File: config.mk
export PLATFORM = ihp-sg13g2
export DESIGN_NAME = keypad_scan_input
export DESIGN_NICKNAME = d
export VERILOG_FILES = /design/src/rtl/keypad_pkg.sv /design/src/rtl/scan_tick_gen.sv /design/src/rtl/keypad_scan_input.sv
export SDC_FILE = /design/constraint.sdc
export NUM_CORES = 1
export LEC_CHECK = 0
export ABC_AREA = 1
export BUFFER_PORTS_ARGS = -buffer_cell sg13g2_buf_2
export CORE_MARGIN = 25
export CORE_UTILIZATION = 45
export CTS_BUF_LIST = sg13g2_buf_8
export CTS_CLUSTER_SIZE = 7
export DETAILED_ROUTE_END_ITERATION = 16
export GPL_ROUTABILITY_DRIVEN = 1
export PLACE_DENSITY = 0.68
export SYNTH_ARGS = -nofsm -noshare
export SYNTH_HDL_FRONTEND = slang
export SYNTH_SLANG_ARGS = --single-unit
File: constraint.sdc
create_clock -name clk -period 1.7 [get_ports clk]
set_clock_uncertainty 0.1 [all_clocks]
set_input_delay 0.085 -clock clk [delete_from_list [all_inputs] [get_ports clk]]
set_output_delay 0.085 -clock clk [all_outputs]
set_load 0.05 [all_outputs]
File: src/rtl/keypad_pkg.sv
// keypad_pkg
// Shared definitions for the keypad scanner and its tick generator.
//   - FSM state encodings (SCAN, DEBOUNCE, HOLD)
//   - rear-light mode words and the key-to-mode mapping
//   - row drive reset pattern and small helpers for the row/column logic
package keypad_pkg;

  // FSM encoding
  localparam logic [1:0] SCAN     = 2'd0;
  localparam logic [1:0] DEBOUNCE = 2'd1;
  localparam logic [1:0] HOLD     = 2'd2;

  // Rear-light mode words (one-hot, or all-off)
  localparam logic [3:0] MODE_OFF = 4'b0000;
  localparam logic [3:0] MODE_A   = 4'b0001;
  localparam logic [3:0] MODE_B   = 4'b0010;
  localparam logic [3:0] MODE_C   = 4'b0100;
  localparam logic [3:0] MODE_D   = 4'b1000;

  // Row 0 driven low out of reset; columns read all-high when idle
  localparam logic [3:0] ROW_RESET = 4'b1110;
  localparam logic [3:0] COL_IDLE  = 4'b1111;

  // Scanner context kept together so the FSM state and the latched key
  // position can be observed as one signal.
  typedef struct packed {
    logic [1:0] state;
    logic [1:0] row_idx;
    logic [1:0] col_idx;
  } scan_ctx_t;

  // Keys 0..4 select a mode; every other key keeps the current one.
  function automatic logic [3:0] key_to_mode(input logic [3:0] code,
                                             input logic [3:0] cur);
    logic [3:0] m;
    m = cur;
    case (code)
      4'd0:    m = MODE_OFF;
      4'd1:    m = MODE_A;
      4'd2:    m = MODE_B;
      4'd3:    m = MODE_C;
      4'd4:    m = MODE_D;
      default: m = cur;
    endcase
    return m;
  endfunction

  // Index of the lowest-numbered low bit; used for both the active row
  // and the winning column when several columns are pulled low.
  function automatic logic [1:0] low_index(input logic [3:0] v);
    logic [1:0] idx;
    idx = 2'd0;
    if (!v[0])      idx = 2'd0;
    else if (!v[1]) idx = 2'd1;
    else if (!v[2]) idx = 2'd2;
    else if (!v[3]) idx = 2'd3;
    return idx;
  endfunction

  // Move the single low row bit to the next row (1110 -> 1101 -> ...).
  function automatic logic [3:0] rotl(input logic [3:0] v);
    return {v[2:0], v[3]};
  endfunction

endpackage

File: src/rtl/scan_tick_gen.sv
// scan_tick_gen
// Free-running divider producing a one-clk tick every CLK_DIV cycles.
// Shared with the display scan logic.
//   clk  : system clock
//   rst  : asynchronous active-low reset (divider returns to 0)
//   tick : high for one cycle when the divider reaches CLK_DIV-1
module scan_tick_gen #(
  parameter int CLK_DIV = 1000
) (
  input  logic clk,
  input  logic rst,
  output logic tick
);

  localparam int            CW   = $clog2(CLK_DIV);
  localparam logic [CW-1:0] LAST = CW'(CLK_DIV - 1);

  logic [CW-1:0] div_cnt;

  assign tick = (div_cnt == LAST);

  always_ff @(posedge clk or negedge rst) begin
    if (!rst) begin
      div_cnt <= '0;
    end else if (tick) begin
      div_cnt <= '0;
    end else begin
      div_cnt <= div_cnt + CW'(1);
    end
  end

endmodule

File: src/rtl/keypad_scan_input.sv
// keypad_scan_input
// Scans a 4x4 key matrix, debounces presses and turns accepted keys into
// the rear-light mode word.
//   clk       : system clock
//   rst       : asynchronous active-low reset
//   key_col   : column returns, active-low, asynchronous to clk
//   key_row   : row drive, exactly one bit low
//   state_out : latched mode word (0000 / 0001 / 0010 / 0100 / 1000)
//   key_code  : last accepted key, row*4 + col
//   key_valid : one-clk pulse per accepted press
module keypad_scan_input
  import keypad_pkg::*;
#(
  parameter int CLK_DIV        = 1000,
  parameter int DEBOUNCE_TICKS = 8
) (
  input  logic       clk,
  input  logic       rst,
  input  logic [3:0] key_col,
  output logic [3:0] key_row,
  output logic [3:0] state_out,
  output logic [3:0] key_code,
  output logic       key_valid
);

  localparam int            DW      = $clog2(DEBOUNCE_TICKS + 1);
  localparam logic [DW-1:0] DB_LAST = DW'(DEBOUNCE_TICKS);

  // Two-flop synchronizer for the asynchronous column returns
  logic [3:0] col_meta;
  logic [3:0] col_s;

  always_ff @(posedge clk or negedge rst) begin
    if (!rst) begin
      col_meta <= COL_IDLE;
      col_s    <= COL_IDLE;
    end else begin
      col_meta <= key_col;
      col_s    <= col_meta;
    end
  end

  logic tick;

  scan_tick_gen #(
    .CLK_DIV(CLK_DIV)
  ) u_tick (
    .clk (clk),
    .rst (rst),
    .tick(tick)
  );

  scan_ctx_t     ctx;
  logic [DW-1:0] db_cnt;

  logic [DW-1:0] db_next;
  logic          col_idle;
  logic [1:0]    hit_col;
  logic [1:0]    cur_row;
  logic          held_low;
  logic [3:0]    accept_code;

  assign db_next  = db_cnt + DW'(1);
  assign col_idle = (col_s == COL_IDLE);
  assign hit_col  = low_index(col_s);
  assign cur_row  = low_index(key_row);
  assign held_low = ~col_s[ctx.col_idx];
  // In SCAN the accepted key is the one just found (DEBOUNCE_TICKS = 1);
  // otherwise it is the position latched on entry to DEBOUNCE.
  assign accept_code = (ctx.state == SCAN) ? {cur_row, hit_col}
                                           : {ctx.row_idx, ctx.col_idx};

  always_ff @(posedge clk or negedge rst) begin
    if (!rst) begin
      ctx.state   <= SCAN;
      ctx.row_idx <= 2'd0;
      ctx.col_idx <= 2'd0;
      db_cnt      <= '0;
      key_row     <= ROW_RESET;
      state_out   <= MODE_OFF;
      key_code    <= 4'd0;
      key_valid   <= 1'b0;
    end else begin
      key_valid <= 1'b0;
      if (tick) begin
        case (ctx.state)
          SCAN: begin
            if (col_idle) begin
              key_row <= rotl(key_row);
            end else begin
              // Row stays frozen on the pressed key's row from here on.
              ctx.row_idx <= cur_row;
              ctx.col_idx <= hit_col;
              if (DEBOUNCE_TICKS == 1) begin
                key_valid <= 1'b1;
                key_code  <= accept_code;
                state_out <= key_to_mode(accept_code, state_out);
                ctx.state <= HOLD;
                db_cnt    <= '0;
              end else begin
                ctx.state <= DEBOUNCE;
                db_cnt    <= DW'(1);
              end
            end
          end

          DEBOUNCE: begin
            if (held_low) begin
              if (db_next == DB_LAST) begin
                key_valid <= 1'b1;
                key_code  <= accept_code;
                state_out <= key_to_mode(accept_code, state_out);
                ctx.state <= HOLD;
                db_cnt    <= '0;
              end else begin
                db_cnt <= db_next;
              end
            end else begin
              // Bounce: drop the candidate and move on to the next row.
              key_row   <= rotl(key_row);
              ctx.state <= SCAN;
              db_cnt    <= '0;
            end
          end

          HOLD: begin
            // Any low column restarts the release count, so neither the
            // held key nor a second key can re-trigger.
            if (!col_idle) begin
              db_cnt <= '0;
            end else if (db_next == DB_LAST) begin
              key_row   <= rotl(key_row);
              ctx.state <= SCAN;
              db_cnt    <= '0;
            end else begin
              db_cnt <= db_next;
            end
          end

          default: begin
            ctx.state <= SCAN;
            db_cnt    <= '0;
          end
        endcase
      end
    end
  end

endmodule
==> results.md <==
| Parameter | Reported |
|---|---|
| FF-to-FF End | ctx[3] |
| Synthesis Warnings | 1 |
| Routed via count | 1510 |
| Count of pins on the block boundary | 19 |
| Highest cell delay on the worst timing path | 0.28 ns |
| Number of placement rows | 23 |
| Die width | 138 µm |
| Setup slack, reg-to-reg | 0.35 ns |
| DRC | 0 |
| Utilization after layout | 53.0% |
| Synth-to-Final Area Change | 15.0% |
| Average detailed-routed wire length per instance | 18.9 µm |
| Flip-flop and latch count after synthesis | 41 |
| Arrival time of the worst setup path | 1.30 ns |
| Pin count of the biggest net entering global routing | 9 |
| First-pass iteration count of the detailed router | 4 |
| CTS tree | built |
| Area of combinational cells with multiple inputs | 0.00130 mm² |
| Number of fill cells in the layout | 413 |
| Hold WC Path Type | input pin to async pin |
| Avg Vias per Cell | 5.51 |
| Resize count post-CTS | 0 |
| Sum of buffers and inverters on the critical path | 1 |
| Net count after synthesis | 235 |
| Initial standard-cell utilization of the core | 46.1% |
| ANT cells | 0 |
| Number of levels the H-tree was split into | 3 |
| Cell area after synthesis | 0.00352 mm² |
| Top fanout value on the critical path | 7 |
| Largest voltage drop on the vdd net | 0.00755 V |
| Overall track demand over capacity in global routing | 4.00% |
| Required arrival time at the worst endpoint | 1.65 ns |
| Net total in the final layout | 275 |
| Clock transition at path regs | 0.03 ns |
| Reg-to-reg startpoint | u_tick.div_cnt[0] |
| Number of buffer cells added on primary ports | 18 |
| Internal power | 1.71 mW |
| Combinational share of power | 1.8% |
| Clock buffers created by TritonCTS | 9 |
| Count of hold buffers inserted by post-cts repair | 4 |
| Metal3 layer wire length in the routed design | 2.37 mm |
| Final ANT Viol Nets | 0 |
| Total wire length after detailed routing | 5.17 mm |
| Nature of the critical path startpoint | register |
| Max Slew Vio Count | 0 |
| Insertion delay of the later-clocked pin in the worst-skew pair | 0.17 ns |
| Net switching power | 0.277 mW |
| Max Root-Sink Buffers | 2 |
| Fraction of power spent switching nets | 13.9% |
| Total setup buffers inserted after CTS | 0 |
| Total number of tap cells | 0 |
| Area of the core region | 0.00764 mm² |
| Mapped Avg Cell Area | 15.4 µm² |
| Category of cells accounting for the largest share of critical-path delay | simple AND/OR/NAND/NOR gates |
| Most used DFF post-synth | sg13g2_dfrbpq_1 |
| Die footprint | 0.0192 mm² |
| Share of synthesized area occupied by flip-flops and latches | 57.1% |
| Routability Congestion | 0.488 |
| Cells along the critical path | nand3_1 > nor3_2 > nand3_1 > buf_1 > mux2_1 |
| Reported leakage power | 248 nW |
| Dominant cell type by count on the critical path | sg13g2_nand3_1 |
| Outcome | finished, final reports clean |
| Unrepaired setup endpoints after global routing | no |
| Vias in the first global route | 1561 |
| Remaining Overflow, GRT | 0 |
| Metal4 layer wire length in the routed design | 65 µm |
| Number of antenna violations at the first check in global routing | 0 |
| Register Area | 0.00201 mm² |
| Hold Violations, Final | 0 |
| Share of total power in the clock network | 32.8% |
| Commonest cells after routing, fill and taps aside | sg13g2_nand2_1, sg13g2_dfrbpq_1, sg13g2_inv_1 |
| Critical path type | register to register |
| Final period util | 79.2% |
| Number of maximum-capacitance violations | 0 |
| Die H | 138 µm |
| Fraction of final layout cells sized beyond drive strength 1 | 13.5% |
| Detailed placer's ending HPWL | 4.02 mm |
| Sequential share of power | 65.3% |
| Cells after Synth | 229 |
| Total routed wire length on the Metal2 layer | 2.74 mm |
| Number of distinct library cells after synthesis | 26 |
| First DRT Iteration DRCs | 74 |
| Sink Count | 41 |
| Final setup violation count | 0 |
| Worst slew margin relative to its limit | 89.2% |
| Total power consumption of the routed design | 1.99 mW |
| Power density normalized to cell area | 492 mW/mm² |
| Pins over their fanout limit | 0 |
| Slew of the pin with the lowest slew margin | 0.272 ns |
| Aggregate negative setup slack | 0 ns |
| Root buf cell | sg13g2_buf_8 |
| Cell with the largest stage delay on the worst path | sg13g2_nor3_2 |
| Final min period | 1.35 ns |
| Maximum clock rate | 0.743 GHz |
| First-pass GRT wire length | 8.76 mm |
| Most frequent standard cell in the layout excluding fill and tap cells | sg13g2_nand2_1 |
| Worst r2r path cells | 5 |
| Worst Setup End Kind | register |
-- worst register-to-register path, stage by stage, from the launching register on --
cell,delay [ns]
sg13g2_dfrbpq_1,0.21
sg13g2_nand3_1,0.18
sg13g2_nor3_2,0.28
sg13g2_nand3_1,0.12
sg13g2_buf_1,0.17
sg13g2_mux2_1,0.17
-- synthesized netlist by cell type, types with 2 or more instances --
cell type        instances  area (µm²)
sg13g2_nand2b_1          2        18.1
sg13g2_nand4_1           6        65.3
sg13g2_o21ai_1           8        72.6
sg13g2_nor3_1            9        81.6
sg13g2_nor2_2            4        43.5
sg13g2_a21oi_1           7        63.5
sg13g2_mux2_1            2        36.3
sg13g2_xor2_1            2        29.0
sg13g2_inv_1            33         180
sg13g2_nand3_1          14         127
sg13g2_nand2_1          61         443
sg13g2_nor2b_1           5        45.4
sg13g2_nor2_1           23         167
sg13g2_dfrbpq_1         41        2010
-- power by group through the flow --
stage               Sequential (mW)  Clock [mW]  Combinational, mW
floorplan                      1.31           0             0.0108
global placement               1.31           0             0.0311
detailed placement             1.31           0             0.0315
CTS                            1.30       0.673             0.0371
global route                   1.30       0.708             0.0418
finish                         1.30       0.654             0.0366
-- worst max path at each step --
stage	cells past startpoint	slack, ns	from	endpoint
2_1_floorplan	7	0.52	u_tick.div_cnt[0]	key_row[0]
3_3_place_gp	7	0.41	u_tick.div_cnt[0]	key_row[3]
3_5_place_dp	7	0.36	u_tick.div_cnt[0]	key_row[3]
4_1_cts	5	0.35	u_tick.div_cnt[0]	ctx[3]
5_1_grt	7	0.21	u_tick.div_cnt[0]	key_row[1]
6_report	5	0.35	u_tick.div_cnt[0]	ctx[3]
-- per-layer routing --
layer / track usage (%) / vias to the layer above / part of all wire [%]
Metal1: - / 842 / -
Metal4: 0 / 0 / 1.3
Metal5: 0 / - / 0
Metal3: 6.59 / 17 / 46
Metal2: 9.74 / 651 / 53
-- layout make-up --
type | instances | share of cell area, %
clock buffers | 9 | 5.24
clock inverters | 7 | 0.941
inverters | 35 | 4.89
multi-input cells | 151 | 32.0
flip-flops and latches | 41 | 49.6
repair buffers | 31 | 7.26
-- through the flow --
step	instances	hold WS [ns]	setup slack, ns	cell area (µm²)
2_1_floorplan	229	0.0358	0.519	3520
3_3_place_gp	254	0.0837	0.411	3730
3_5_place_dp	254	0.0842	0.357	3730
4_1_cts	274	0.0440	0.347	4050
5_1_grt	274	0.0454	0.209	4050
6_report	274	0.0506	0.354	4050
-- flip-flops by register name, summed over array words and instances (netlist names) --
signal,cells
u_tick.div_cnt,10
col_s,4
col_meta,4
key_row,4
ctx,6
state_out,4
key_code,4
key_valid,1
db_cnt,4
-- cells by family after synthesis --
logic type                Yosys count  synth area share, %
buffers and inverters              37                 6.08
AOI/OAI and AO/OA                  17                 4.59
muxes                               2                 1.03
xor gates and xnor gates            3                 1.24
and+or+nand+nor                   129                 30.0
DFF                                41                 57.1
No activity file was read; power rests on OpenSTA's default activity.
